===== config.mk =====
export PLATFORM = ihp-sg13g2
export DESIGN_NAME = csel_adder_pipe
export DESIGN_NICKNAME = d
export VERILOG_FILES = /design/src/rtl/csel_adder_pipe.sv
export SDC_FILE = /design/constraint.sdc
export NUM_CORES = 1
export LEC_CHECK = 0
export ABC_AREA = 1
export BUFFER_PORTS_ARGS = -buffer_cell sg13g2_buf_2
export CORE_MARGIN = 18
export CORE_UTILIZATION = 50
export DETAILED_ROUTE_END_ITERATION = 8
export GPL_TIMING_DRIVEN = 0
export HOLD_SLACK_MARGIN = 0.06
export MAX_ROUTING_LAYER = Metal4
export PLACE_DENSITY = 0.75
export SETUP_SLACK_MARGIN = 0.4
export SYNTH_ARGS = -nofsm -noshare
export SYNTH_HDL_FRONTEND = slang
export SYNTH_SLANG_ARGS = --single-unit

===== constraint.sdc =====
create_clock -name clk -period 0.8 [get_ports clk]
set_input_delay 0.16 -clock clk [delete_from_list [all_inputs] [get_ports clk]]
set_output_delay 0.16 -clock clk [all_outputs]
set_load 0.01 [all_outputs]

===== src/rtl/csel_adder_pipe.sv =====
// Pipelined carry-select adder/subtractor: one GRP-bit group resolves per stage,
// with valid/ready streaming and a single global advance enable.
module csel_adder_pipe #(
   parameter int WIDTH = 16,
   parameter int GRP   = 4
) (
   input  logic             clk,
   input  logic             rst_n,
   input  logic             in_valid,
   output logic             in_ready,
   input  logic [WIDTH-1:0] a,
   input  logic [WIDTH-1:0] b,
   input  logic             cin,
   input  logic             sub,
   output logic             out_valid,
   input  logic             out_ready,
   output logic [WIDTH-1:0] sum,
   output logic             cout,
   output logic             ovf
);

   localparam int NGRP = WIDTH / GRP;
   localparam int LAST = NGRP - 1;

   // Ripple adder over one group; returns {carry_out, sum}.
   function automatic logic [GRP:0] grp_add(input logic [GRP-1:0] x,
                                            input logic [GRP-1:0] y,
                                            input logic           ci);
      logic           c;
      logic [GRP-1:0] s;
      c = ci;
      s = {GRP{1'b0}};
      for (int i = 0; i < GRP; i++) begin
         s[i] = x[i] ^ y[i] ^ c;
         c    = (x[i] & y[i]) | (x[i] & c) | (y[i] & c);
      end
      return {c, s};
   endfunction

   logic [WIDTH-1:0] b_eff_s;
   logic             c_eff_s;
   logic             adv_s;
   logic             ovf_r;

   assign b_eff_s = sub ? ~b : b;
   assign c_eff_s = sub ? ~cin : cin;

   for (genvar k = 0; k < NGRP; k++) begin : g_stg
      // OW: operand bits still unresolved after this stage; RW: resolved sum bits held
      localparam int OW = WIDTH - (k + 1) * GRP;
      localparam int RW = (k + 1) * GRP;

      logic [GRP-1:0] x_s;
      logic [GRP-1:0] y_s;
      logic           v_s;
      logic [GRP:0]   res_s;
      logic [RW-1:0]  s_nxt_s;
      logic           v_r;
      logic           c_r;
      logic [RW-1:0]  s_r;

      if (k == 0) begin : g_first
         assign x_s     = a[GRP-1:0];
         assign y_s     = b_eff_s[GRP-1:0];
         assign v_s     = in_valid;
         assign res_s   = grp_add(x_s, y_s, c_eff_s);
         assign s_nxt_s = res_s[GRP-1:0];
      end else begin : g_next
         logic [GRP:0] res0_s;
         logic [GRP:0] res1_s;
         assign x_s     = g_stg[k-1].g_hold.ha_r[GRP-1:0];
         assign y_s     = g_stg[k-1].g_hold.hb_r[GRP-1:0];
         assign v_s     = g_stg[k-1].v_r;
         assign res0_s  = grp_add(x_s, y_s, 1'b0);
         assign res1_s  = grp_add(x_s, y_s, 1'b1);
         assign res_s   = g_stg[k-1].c_r ? res1_s : res0_s;
         assign s_nxt_s = {res_s[GRP-1:0], g_stg[k-1].s_r};
      end

      if (OW > 0) begin : g_hold
         logic [OW-1:0] ha_s;
         logic [OW-1:0] hb_s;
         logic [OW-1:0] ha_r;
         logic [OW-1:0] hb_r;

         if (k == 0) begin : g_src0
            assign ha_s = a[WIDTH-1:GRP];
            assign hb_s = b_eff_s[WIDTH-1:GRP];
         end else begin : g_srck
            assign ha_s = g_stg[k-1].g_hold.ha_r[OW+GRP-1:GRP];
            assign hb_s = g_stg[k-1].g_hold.hb_r[OW+GRP-1:GRP];
         end

         // Forward the operand bits later stages still have to add.
         always_ff @(posedge clk or negedge rst_n) begin
            if (!rst_n) begin
               ha_r <= {OW{1'b0}};
               hb_r <= {OW{1'b0}};
            end else if (adv_s) begin
               ha_r <= ha_s;
               hb_r <= hb_s;
            end else begin
               ha_r <= ha_r;
               hb_r <= hb_r;
            end
         end
      end

      // Stage valid, group carry and resolved sum bits; all hold when the pipe stalls.
      always_ff @(posedge clk or negedge rst_n) begin
         if (!rst_n) begin
            v_r <= 1'b0;
            c_r <= 1'b0;
            s_r <= {RW{1'b0}};
         end else if (adv_s) begin
            v_r <= v_s;
            c_r <= res_s[GRP];
            s_r <= s_nxt_s;
         end else begin
            v_r <= v_r;
            c_r <= c_r;
            s_r <= s_r;
         end
      end
   end

   // Signed overflow is resolved alongside the MSB group so it leaves with its beat.
   always_ff @(posedge clk or negedge rst_n) begin
      if (!rst_n) begin
         ovf_r <= 1'b0;
      end else if (adv_s) begin
         ovf_r <= (g_stg[LAST].x_s[GRP-1] == g_stg[LAST].y_s[GRP-1]) &&
                  (g_stg[LAST].res_s[GRP-1] != g_stg[LAST].x_s[GRP-1]);
      end else begin
         ovf_r <= ovf_r;
      end
   end

   assign adv_s     = !g_stg[LAST].v_r || out_ready;
   assign in_ready  = adv_s;
   assign out_valid = g_stg[LAST].v_r;
   assign sum       = g_stg[LAST].s_r;
   assign cout      = g_stg[LAST].c_r;
   assign ovf       = ovf_r;

endmodule


===== ihp-sg13g2_excerpts/config.mk =====
# Excerpt of ihp-sg13g2/config.mk
# A value set with ?= is a default, which the design's own settings replace.
export DONT_USE_CELLS += \
sg13g2_lgcp_1 \
sg13g2_sighold \
sg13g2_slgcp_1 \
sg13g2_dfrbp_2
export IO_PLACER_V ?= Metal2
export IO_PLACER_H ?= Metal3
export MIN_ROUTING_LAYER    ?= Metal2
export MAX_ROUTING_LAYER    ?= Metal5

===== ihp-sg13g2_excerpts/tech.lef =====
# Excerpt of ihp-sg13g2/lef/sg13g2_tech.lef
LAYER Metal1
  TYPE ROUTING ;
  DIRECTION HORIZONTAL ;
  PITCH 0.42 ;
  WIDTH 0.16 ;
END Metal1
LAYER Metal2
  TYPE ROUTING ;
  DIRECTION VERTICAL ;
  PITCH 0.48 ;
  WIDTH 0.20 ;
END Metal2
LAYER Metal3
  TYPE ROUTING ;
  DIRECTION HORIZONTAL ;
  PITCH 0.42 ;
  WIDTH 0.20 ;
END Metal3
LAYER Metal4
  TYPE ROUTING ;
  DIRECTION VERTICAL ;
  PITCH 0.48 ;
  WIDTH 0.20 ;
END Metal4
LAYER Metal5
  TYPE ROUTING ;
  DIRECTION HORIZONTAL ;
  PITCH 0.42 ;
  WIDTH 0.20 ;
END Metal5
# Excerpt of ihp-sg13g2/lef/sg13g2_stdcell.lef
SITE CoreSite
  CLASS CORE ;
  SIZE 0.48 BY 3.78 ;
END CoreSite

===== ihp-sg13g2_excerpts/setRC.tcl =====
# Excerpt of ihp-sg13g2/setRC.tcl
# Resistance in kohm and capacitance in pF, per um of wire. Final timing uses extracted values instead.
set_layer_rc -layer Metal2 -resistance 2.53519E-03 -capacitance 1.69121E-04
set_layer_rc -layer Metal3 -resistance 1.54329E-03 -capacitance 1.82832E-04
set_layer_rc -layer Metal4 -resistance 6.31424E-04 -capacitance 1.66454E-04
set_layer_rc -layer Metal5 -resistance 6.84051E-04 -capacitance 8.57431E-05
set_wire_rc -signal -resistance 2.07259E-03 -capacitance 1.73072E-04
set_wire_rc -clock -resistance 2.48603E-03 -capacitance 1.44812E-04

===== ihp-sg13g2_excerpts/cells.lib =====
/* Excerpt of the cell library that the flow read, with its values unchanged. Cells: for some kinds
   of gate, the type with the most total area after synthesis of run 1. It also covers part of the
   worst setup path after layout of run 1. Delay tables are given for some arcs of that path.
   Everything else is left out. */
/* ihp-sg13g2/lib/sg13g2_stdcell_typ_1p20V_25C.lib */
library (sg13g2_stdcell_typ_1p20V_25C) {
  delay_model : table_lookup;
  capacitive_load_unit (1,pf);
  leakage_power_unit : "1pW";
  time_unit : "1ns";
  voltage_unit : "1V";
  input_threshold_pct_fall : 50;
  input_threshold_pct_rise : 50;
  nom_temperature : 25;
  nom_voltage : 1.2;
  output_threshold_pct_fall : 50;
  output_threshold_pct_rise : 50;
  slew_lower_threshold_pct_fall : 20;
  slew_lower_threshold_pct_rise : 20;
  slew_upper_threshold_pct_fall : 80;
  slew_upper_threshold_pct_rise : 80;
  operating_conditions (sg13g2_stdcell_typ_1p20V_25C) {
    process : 1;
    temperature : 25;
    voltage : 1.2;
  }
  lu_table_template (TIMING_DELAY_7x7ds1) {
    variable_1 : input_net_transition;
    variable_2 : total_output_net_capacitance;
  }
  cell (sg13g2_buf_16) {
    area : 45.36;
    pin (X) {
      direction : "output";
      function : "A";
      timing () {
        related_pin : "A";
        timing_sense : positive_unate;
        timing_type : combinational;
        cell_fall (TIMING_DELAY_7x7ds1) {
          index_1 ("0.0186, 0.0966, 0.174, 0.3294, 0.6408, 1.263, 2.5074");
          index_2 ("0.001, 0.3744, 0.624, 1.0368, 1.728, 2.88, 4.8");
          values ( \
            "0.0631229, 0.12956, 0.165312, 0.223308, 0.320019, 0.480939, 0.749005", \
            "0.100157, 0.167888, 0.203552, 0.261638, 0.358405, 0.519348, 0.78702", \
            "0.124746, 0.194519, 0.230303, 0.288416, 0.385101, 0.546034, 0.813954", \
            "0.160312, 0.234926, 0.270804, 0.328902, 0.425571, 0.586231, 0.854067", \
            "0.208986, 0.292811, 0.329244, 0.386726, 0.482565, 0.643289, 0.910704", \
            "0.26891, 0.367907, 0.406347, 0.464199, 0.560185, 0.719694, 0.985989", \
            "0.346639, 0.465055, 0.50836, 0.569306, 0.66554, 0.826143, 1.0922" \
          );
        }
      }
    }
    pin (A) {
      direction : "input";
      capacitance : 0.0170499;
      rise_capacitance : 0.0173358;
      fall_capacitance : 0.016764;
    }
  }
  cell (sg13g2_dfrbpq_1) {
    area : 48.9888;
    cell_leakage_power : 510.516;
    pin (Q) {
      direction : "output";
      function : "IQ";
    }
    pin (CLK) {
      direction : "input";
      capacitance : 0.00276968;
      rise_capacitance : 0.00296935;
      fall_capacitance : 0.00253673;
    }
    pin (D) {
      direction : "input";
      capacitance : 0.00141962;
      rise_capacitance : 0.00140953;
      fall_capacitance : 0.00142972;
    }
    pin (RESET_B) {
      direction : "input";
      capacitance : 0.00508666;
      rise_capacitance : 0.00509659;
      fall_capacitance : 0.00507838;
    }
    ff (IQ,IQN) {
      clear : "RESET_B'";
      clocked_on : "CLK";
      next_state : "D";
    }
  }
  cell (sg13g2_dfrbpq_2) {
    area : 50.8032;
    pin (Q) {
      direction : "output";
      function : "IQ";
      timing () {
        related_pin : "CLK";
        timing_sense : non_unate;
        timing_type : rising_edge;
        cell_fall (TIMING_DELAY_7x7ds1) {
          index_1 ("0.0186, 0.0966, 0.174, 0.3294, 0.6408, 1.263, 2.5074");
          index_2 ("0.001, 0.0468, 0.078, 0.1296, 0.216, 0.36, 0.6");
          values ( \
            "0.166796, 0.229169, 0.264228, 0.321604, 0.417295, 0.576601, 0.841756", \
            "0.204373, 0.266674, 0.301771, 0.359087, 0.454836, 0.614001, 0.879566", \
            "0.229688, 0.291984, 0.327085, 0.384473, 0.480137, 0.639458, 0.904642", \
            "0.266348, 0.328652, 0.363775, 0.42114, 0.516847, 0.676008, 0.941281", \
            "0.317347, 0.379652, 0.414753, 0.472102, 0.567793, 0.727, 0.992259", \
            "0.386113, 0.448498, 0.483598, 0.540978, 0.636648, 0.795895, 1.06114", \
            "0.47277, 0.535037, 0.570129, 0.627507, 0.723248, 0.882508, 1.14765" \
          );
        }
      }
    }
    pin (CLK) {
      direction : "input";
      capacitance : 0.00277906;
      rise_capacitance : 0.00297907;
      fall_capacitance : 0.00254571;
    }
    pin (D) {
      direction : "input";
      capacitance : 0.00142328;
      rise_capacitance : 0.00141333;
      fall_capacitance : 0.00143324;
    }
    pin (RESET_B) {
      direction : "input";
      capacitance : 0.00513072;
      rise_capacitance : 0.00514108;
      fall_capacitance : 0.00512209;
    }
    ff (IQ,IQN) {
      clear : "RESET_B'";
      clocked_on : "CLK";
      next_state : "D";
    }
  }
  cell (sg13g2_mux2_1) {
    area : 18.144;
    cell_leakage_power : 246.339;
    pin (X) {
      direction : "output";
      function : "(!S*A0)+(S*A1)";
    }
    pin (A0) {
      direction : "input";
      capacitance : 0.00278055;
      rise_capacitance : 0.00282301;
      fall_capacitance : 0.00273808;
    }
    pin (A1) {
      direction : "input";
      capacitance : 0.00288461;
      rise_capacitance : 0.0029269;
      fall_capacitance : 0.00284232;
    }
    pin (S) {
      direction : "input";
      capacitance : 0.00505031;
      rise_capacitance : 0.00509659;
      fall_capacitance : 0.00500403;
    }
  }
  cell (sg13g2_nand2_1) {
    area : 7.2576;
    cell_leakage_power : 81.2456;
    pin (Y) {
      direction : "output";
      function : "!(A*B)";
    }
    pin (A) {
      direction : "input";
      capacitance : 0.00288593;
      rise_capacitance : 0.00292764;
      fall_capacitance : 0.00284422;
    }
    pin (B) {
      direction : "input";
      capacitance : 0.00297812;
      rise_capacitance : 0.00309603;
      fall_capacitance : 0.0028602;
    }
  }
  cell (sg13g2_nor2_1) {
    area : 7.2576;
    pin (Y) {
      direction : "output";
      function : "!(A+B)";
      timing () {
        related_pin : "B";
        timing_sense : negative_unate;
        timing_type : combinational;
        cell_rise (TIMING_DELAY_7x7ds1) {
          index_1 ("0.0186, 0.0966, 0.174, 0.3294, 0.6408, 1.263, 2.5074");
          index_2 ("0.001, 0.0234, 0.039, 0.0648, 0.108, 0.18, 0.3");
          values ( \
            "0.0354437, 0.167884, 0.257977, 0.406183, 0.654438, 1.06774, 1.75696", \
            "0.0583183, 0.203188, 0.293381, 0.442158, 0.690831, 1.10461, 1.79402", \
            "0.0706742, 0.236449, 0.327929, 0.476635, 0.725244, 1.14, 1.82824", \
            "0.0875366, 0.294866, 0.395804, 0.54924, 0.798443, 1.21217, 1.90141", \
            "0.110238, 0.382659, 0.507416, 0.682432, 0.944948, 1.36212, 2.05097", \
            "0.139966, 0.503209, 0.664244, 0.885028, 1.19355, 1.64636, 2.34522", \
            "0.178398, 0.659607, 0.878351, 1.16965, 1.5666, 2.11326, 2.89652" \
          );
        }
      }
    }
    pin (A) {
      direction : "input";
      capacitance : 0.00304068;
      rise_capacitance : 0.00301218;
      fall_capacitance : 0.00306918;
    }
    pin (B) {
      direction : "input";
      capacitance : 0.00291906;
      rise_capacitance : 0.00299277;
      fall_capacitance : 0.00284534;
    }
  }
}

# Cells and area after synthesis of run 1, for the excerpt's cell types
# synth_cell_usage
cell	n	total_area_um2
dfrbpq_1	97	4751.9
mux2_1	28	508.0
nand2_1	63	457.2
nor2_1	47	341.1
buf_16	1	45.4
other types (17)	201	1848.7
all cells	437	7952.4

# Worst setup path after layout of run 1, arc by arc
# Loads are pin plus wire capacitance. Wire resistance can move a delay away from a plain table lookup.
# layout_launch
kind	flip-flop to flip-flop
launch_clock_arrival_ns	0.3425
# layout_arcs
cell	pins	edges	input_wire_delay_ns	in_slew_ns	fanout	load_pF	arc_delay_ns
dfrbpq_2	CLK->Q	rise->fall	0.0000	0.0378	2	0.0091	0.1870
nor2b_2	B_N->Y	fall->fall	0.0001	0.0279	1	0.0098	0.0859
buf_8	A->X	fall->fall	0.0001	0.0324	3	0.0456	0.0848
buf_8	A->X	fall->fall	0.0008	0.0318	1	0.0193	0.0757
buf_16	A->X	fall->fall	0.0004	0.0230	2	0.0511	0.0737
buf_16	A->X	fall->fall	0.0010	0.0252	1	0.0269	0.0708
buf_16	A->X	fall->fall	0.0008	0.0211	1	0.0194	0.0676
buf_16	A->X	fall->fall	0.0002	0.0197	2	0.0368	0.0699
buf_16	A->X	fall->fall	0.0006	0.0226	2	0.0393	0.0717
buf_16	A->X	fall->fall	0.0005	0.0231	8	0.0493	0.0738
nor2_1	B->Y	fall->rise	0.0006	0.0248	1	0.0083	0.0807
a22oi_1	B1->Y	rise->fall	0.0001	0.0849	1	0.0073	0.0901
# layout_path_end
t_arrival_ns	1.3795
required_ns	1.0210
path_slack_ns	-0.3585

==> results.py, run 1 <==
metrics = {
    "global_route": {
        "grt_use_metal2": 0.254,
        "grt_max_degree": 17,
        "grt.metal4_usage": 0,
        "grt_usage": 0.129,
        "grt_pass1_wl_um": 26900,
        "grt_util_metal3": 0.132,
        "antenna_found_initial": 0,
        "grt_pass1_vias": 3766,
        "grt_busiest_layer": "Metal2",
        "overflow": 0,
    },
    "layout": {
        "finalNetCount": 646,
        "final_util": 0.757,
        "area_delta_synth_final_pct": 49.3,
        "insertedDiodeCount": 0,
        "design_area_um2": 11900,
        "drive_above_1_share": 0.370,
    },
    "sta": {
        "worstMarginPinSlew_ns": 0.311,
        "hold_slack_ns": -0.00312,
        "finalCritPeriodShare": 1.45,
        "layout_setup_ws_ns": -0.359,
        "finalHoldViolCount": 2,
        "fin_skew_ns": 0.0112,
        "fmax_ghz": 0.863,
        "setup_viol": 99,
        "rsz0062_at_grt": "yes",
        "slew_viol_final": 0,
        "drv_fanout": 1,
        "tns_ns": -27.12,
        "slew_headroom": 0.876,
        "fin_crit_ns": 1.16,
    },
    "critical_path": {
        "r2r-start": "out_valid",
        "start_kind": "flop",
        "required_ns": 1.02,
        "end_kind": "flop",
        "rrSetupSlack_ns": -0.36,
        "r2r-end": "cout",
        "cp_max_fo": 8,
        "crit_type": "flop to flop",
        "rr_worst_depth": 11,
        "arrival_ns": 1.38,
    },
    "hold_path": {
        "min_to": "g_stg[0].g_hold.ha_r[8]",
        "whs_path_depth": 3,
        "hold_start": "a[12]",
        "min_path_type": "input pin to flop",
    },
    "clocking": {
        "clock_latency_ns": 0.35,
        "cts-root-buf": "buf_4",
        "cts_num_sinks": 97,
        "htreeDepth": 4,
        "path_clk_slew_ns": 0.04,
        "cts_tree": "built",
        "clockBufferDepth": 2,
        "numCtsBuffers": 17,
    },
    "placement": {
        "place.gp.congestion": 0.612,
        "placed_cell_area_um2": 9200,
        "place_hpwl_um": 11300,
        "io_buffers": 56,
    },
    "drt": {
        "dr.pass1.iters": 4,
        "drc_errors": 0,
        "wl_per_cell_um": 32.3,
        "via_per_inst": 6.27,
        "drt-initial-drc-count": 268,
        "wirelength_um": 20100,
        "antenna_left": 0,
        "vias": 3892,
    },
    "synth": {
        "yosysWarnings": 1,
        "synth_area_leaders": "dfrbpq_1 (60%), mux2_1 (6.4%), nand2_1 (5.7%)",
        "syn_area_um2": 7950,
        "ys_types": 22,
        "synth_commonest_cells": "dfrbpq_1 (97), nand2_1 (63), nor2_1 (47)",
        "yosysSeqAreaShare": 0.598,
        "synth_fp_nets": 475,
        "ys_seq_elements": 97,
        "ys.flop_type": "dfrbpq_1",
        "avgSynthCellArea_um2": 18.2,
        "syn_inst": 437,
        "synth_most_common_cell": "dfrbpq_1",
        "synth_top_area_frac": 0.598,
        "synth_top_area_cell": "dfrbpq_1",
    },
    "outcome": {
        "status": "finished with violations",
        "violations": "hold timing, fanout limit, setup timing",
    },
    "power": {
        "p_leak_uw": 0.386,
        "ir_worst_vdd_mv": 26.5,
        "p_per_area_nw_per_um2": 1750,
        "power_uw": 20800,
    },
    "flow_run": {
        "drv_cap": 0,
    },
    "die": {
        "fp.dieArea_um2": 26300,
        "die-height_um": 162,
        "start_util": 0.507,
        "rows": 33,
        "io_pins": 58,
        "tap_cells": 0,
        "die_w_um": 162,
        "design.core.area_um2": 15700,
    },
}
==> where the power goes <==
part	internal [uW]	switching [uW]
clock	1570	1300
combinational	4300	3410
sequential	9360	839
total	15200	5540
==> worst max-delay path, cell delays in order (launching register included) <==
cell and delay (ns):
dfrbpq_2 0.19, nor2b_2 0.09, buf_8 0.08, buf_8 0.08, buf_16 0.07, buf_16 0.07, buf_16 0.07, buf_16 0.07
buf_16 0.07, buf_16 0.07, nor2_1 0.08, a22oi_1 0.09
==> flip-flops by register name, summed over array words and instances (netlist names) <==
register           count
cout                   1
g_stg.c_r              3
g_stg.g_hold.ha_r     24
g_stg.g_hold.hb_r     24
g_stg.s_r             24
g_stg.v_r              3
out_valid              1
ovf                    1
sum                   16
==> worst max path at each step <==
stage | cells after the start | end | slack, ns | from
2_1_floorplan | 11 | g_stg[0].s_r[3] | -0.06 | sub
3_3_place_gp | 1 | sum[3] | -0.77 | rst_n
3_5_place_dp | 8 | g_stg[1].g_hold.ha_r[3] | -0.71 | out_valid
4_1_cts | 6 | in_ready | -0.35 | out_valid
5_1_grt | 11 | sum[4] | -0.42 | out_valid
6_report | 11 | cout | -0.36 | out_valid
==> timing repair <==
item / 4_1_cts / 5_1_grt
endpoints found under the hold margin: 25 / 25
setup endpoints to repair: 198 / 126
gates resized for setup: 118 / 76
setup buffers: 38 / 22
pin swaps: 11 / 16
==> per-layer routing <==
metal	wire [um]	share of wire
Metal5	0	0
Metal4	1370	0.068
Metal3	7790	0.39
Metal2	10900	0.54
==> cells in the final DEF, fill, tap and decap left out, types with 28 or more instances in the layout <==
master    instances
nand2_1          46
mux2_1           28
dfrbpq_1         89
buf_8            35
o21ai_1          40
buf_2            64
nor2_1           35
buf_1            41
inv_1            53
buf_16           43
a21oi_2          32
==> cell type report <==
type                    count  area [um2]
clock buffers              17         392
clock inverters            15        81.6
plain buffers              20         746
fillers                   556        3810
inverters                  42         250
flip-flops and latches     97        4770
multi-input cells         278        3030
repair buffers            152        2600
==> cells by family after synthesis <==
family | Yosys count | synth area share
buf+inv | 62 | 0.0554
simple gates | 143 | 0.140
xor+xnor | 25 | 0.0456
compound gates | 82 | 0.0972
mux | 28 | 0.0639
flops | 97 | 0.598
==> through the flow <==
stage | worst slack (ns) | cells
2_1_floorplan | -0.0565 | 437
3_3_place_gp | -0.768 | 493
3_5_place_dp | -0.713 | 529
4_1_cts | -0.347 | 599
5_1_grt | -0.422 | 621
6_report | -0.359 | 621
Note: power is estimated with default switching activity, not from simulation.
==> inputs of run 2 (changes only) <==
--- a/config.mk
+++ b/config.mk
@@ -5,7 +5,7 @@
 export SDC_FILE = /design/constraint.sdc
 export NUM_CORES = 1
 export LEC_CHECK = 0
-export ABC_AREA = 1
+export ABC_AREA = 0
 export BUFFER_PORTS_ARGS = -buffer_cell sg13g2_buf_2
 export CORE_MARGIN = 18
 export CORE_UTILIZATION = 50
==> run 2 against run 1 <==
Largest cell class unchanged. Non-clock buffer count grew 1. Sequential cell count is the same. Utilization is 1.4 points lower. First-iteration DRC count shrank 8.6%. The run still ends with hold timing, fanout limit, setup timing unresolved. Critical endpoint is now g_stg[1].g_hold.hb_r[2].
==> results.py, run 2 <==
metrics = {
    "global_route": {
        "grt_pass1_vias": 3482,
        "grt_max_degree": 17,
        "antenna_found_initial": 0,
        "grt_usage": 0.117,
        "grt_pass1_wl_um": 24400,
        "overflow": 0,
    },
    "critical_path": {
        "arrival_ns": 1.47,
        "cp_max_fo": 8,
        "required_ns": 1.02,
        "path_buf_inv": 10,
        "slowest_stage": "dfrbpq_2",
        "cp_top_family": "buffers and inverters",
        "crit_type": "flop to flop",
        "start_kind": "flop",
        "crit_chain": "nor2b_2 -> buf_8 -> buf_16 -> inv_8 -> buf_16 -> buf_16 -> buf_2 -> buf_16 -> buf_16 -> buf_16 -> buf_16 -> mux2_1",
        "slowest_delay_ns": 0.19,
        "crit_top_cell": "buf_16",
        "end_kind": "flop",
    },
    "hold_path": {
        "min_path_type": "input pin to flop",
    },
    "placement": {
        "dpl_worst_slack_ns": -1.12,
        "dp_cells": 465,
        "io_buffers": 57,
        "place.gp.congestion": 0.613,
        "place_hpwl_um": 10800,
    },
    "drt": {
        "drc_errors": 0,
        "metal2_length_um": 9610,
        "via_per_inst": 6.02,
        "dr.pass1.iters": 4,
        "drt-initial-drc-count": 245,
        "wl_metal3_um": 6660,
        "wirelength_um": 17000,
        "antenna_left": 0,
        "wl_per_cell_um": 30.3,
        "vias": 3386,
        "wl_metal4_um": 762,
    },
    "die": {
        "fp.dieArea_um2": 26200,
        "die-height_um": 162,
        "rows": 33,
        "io_pins": 58,
        "die_w_um": 162,
        "tap_cells": 0,
        "start_util": 0.508,
        "design.core.area_um2": 15600,
    },
    "synth": {
        "syn_area_um2": 7940,
        "synth_top_area_frac": 0.599,
        "ys_seq_elements": 97,
        "ys.flop_type": "dfrbpq_1",
        "yosysWarnings": 1,
        "synth_commonest_cells": "dfrbpq_1 (97), mux2_1 (58), o21ai_1 (48)",
        "synth_most_common_cell": "dfrbpq_1",
        "synth_area_leaders": "dfrbpq_1 (60%), mux2_1 (13%), xnor2_1 (6.0%)",
        "synth_fp_nets": 412,
        "avgSynthCellArea_um2": 21.2,
        "yosysSeqAreaShare": 0.599,
        "synth_top_area_cell": "dfrbpq_1",
        "ys_types": 23,
        "syn_inst": 374,
    },
    "layout": {
        "finalNetCount": 587,
        "fill_cells": 570,
        "layout_commonest_cell": "dfrbpq_1",
        "drive_above_1_share": 0.342,
        "regArea_um2": 4770,
        "final_cells": 562,
        "most-common-layout-cells": "dfrbpq_1 (87), buf_2 (62), mux2_1 (58), o21ai_1 (48), buf_1 (45)",
        "area_delta_synth_final_pct": 46.3,
        "reg.largest.list": "g_stg.g_hold.ha_r (24), g_stg.g_hold.hb_r (24), g_stg.s_r (24)",
        "insertedDiodeCount": 0,
        "multiInputGateArea_um2": 3140,
        "final_util": 0.743,
    },
    "sta": {
        "slew_viol_final": 0,
        "slew_headroom": 0.896,
        "fin_skew_ns": 0.00273,
        "fmax_ghz": 0.802,
        "worstMarginPinSlew_ns": 0.262,
        "layout_setup_ws_ns": -0.447,
        "drv_fanout": 1,
        "finalCritPeriodShare": 1.56,
        "fin_crit_ns": 1.25,
        "setup_viol": 99,
        "finalHoldViolCount": 1,
        "rsz0062_at_grt": "yes",
        "hold_slack_ns": -0.0120,
    },
    "power": {
        "p_leak_uw": 0.387,
        "ir_worst_vdd_mv": 23.1,
        "p_per_area_nw_per_um2": 1800,
        "power_uw": 20800,
    },
    "outcome": {
        "violations": "hold timing, fanout limit, setup timing",
        "status": "finished with violations",
    },
    "clocking": {
        "clockBufferDepth": 2,
        "numCtsBuffers": 17,
        "clock_latency_ns": 0.34,
        "path_clk_slew_ns": 0.04,
        "cts_num_sinks": 97,
        "htreeDepth": 4,
        "cts-root-buf": "buf_4",
        "cts_tree": "built",
    },
    "flow_run": {
        "drv_cap": 0,
    },
}
==> run 2: changes by cell type after synthesis, moves of 6 or more <==
cell and change:
a21oi_1 -21, inv_1 -32, nand3_1 -11, nor2_1 -34, buf_2 -7, nor3_1 +6
mux2_1 +30, nand2_1 -20, xnor2_1 +15, o21ai_1 +8, nand2b_1 -8
==> run 2: area by class of cell <==
class,instances,share of cell area
plain buffers,17,0.0552
clock buffers,17,0.0338
repair buffers,156,0.217
flip-flops and latches,97,0.411
clock inverters,15,0.00703
inverters,9,0.00531
multi-input cells,251,0.270
==> run 2: cells by family after synthesis <==
family,Yosys count,share of synthesized area
flip-flops,97,0.599
AND/OR/NAND/NOR,80,0.0809
AO/OA/AOI/OAI,69,0.0834
multiplexers,59,0.135
XOR/XNOR,43,0.0786
buffers and inverters,26,0.0231
==> run 2: per-stage QoR <==
stage	setup TNS, ns	hold WS, ns	instance area (um2)
6_report	-34.83	-0.0120	11600
5_1_grt	-38.88	-0.0260	11600
4_1_cts	-30.61	-0.0241	11100
3_5_place_dp	-92.10	0.274	9240
3_3_place_gp	-78.65	0.270	8990
2_1_floorplan	-2.40	0.256	8470
==> run 2: per-layer routing <==
layer | part of all wire | vias to the layer above | track usage
Metal2 | 0.56 | 1561 | 0.224
Metal4 | 0.045 | 0 | 0
Metal3 | 0.39 | 101 | 0.125
Metal1 | - | 1724 | -
Metal5 | 0 | - | -
==> run 2: worst paths after layout <==
check / from / to / slack [ns] / cells past startpoint
max: out_valid / g_stg[1].g_hold.hb_r[2] / -0.45 / 12
min: a[6] / g_stg[0].g_hold.ha_r[2] / -0.01 / 3
max reg2reg: out_valid / g_stg[1].g_hold.hb_r[2] / -0.45 / 12
min reg2reg: g_stg[0].g_hold.hb_r[8] / g_stg[0].g_hold.hb_r[8] / 0.29 / 2
max in group asynchronous: rst_n / g_stg[1].g_hold.ha_r[2] / 0.39 / 4
min in group asynchronous: rst_n / g_stg[1].g_hold.hb_r[3] / 0.17 / 3
==> run 2: power by group <==
part / total [uW] / switching (uW) / internal, uW
sequential: 10400 / 942 / 9490
clock: 2820 / 1250 / 1570
combinational: 7590 / 2850 / 4740
total: 20800 / 5040 / 15800
==> run 2: repair_timing <==
action / in CTS / in global routing
hold endpoints to repair: 26 / 23
gates resized for setup: 119 / 25
pin swaps: 7 / 12
setup endpoints to repair: 207 / 117
setup buffers: 42 / 23
==> run 2: worst reg2reg max path: stages, from the launching register on <==
cell and delay, ns:
dfrbpq_2 0.19, nor2b_2 0.11, buf_8 0.08, buf_16 0.07, inv_8 0.02, buf_16 0.07, buf_16 0.07, buf_2 0.09
buf_16 0.08, buf_16 0.07, buf_16 0.07, buf_16 0.08, mux2_1 0.13
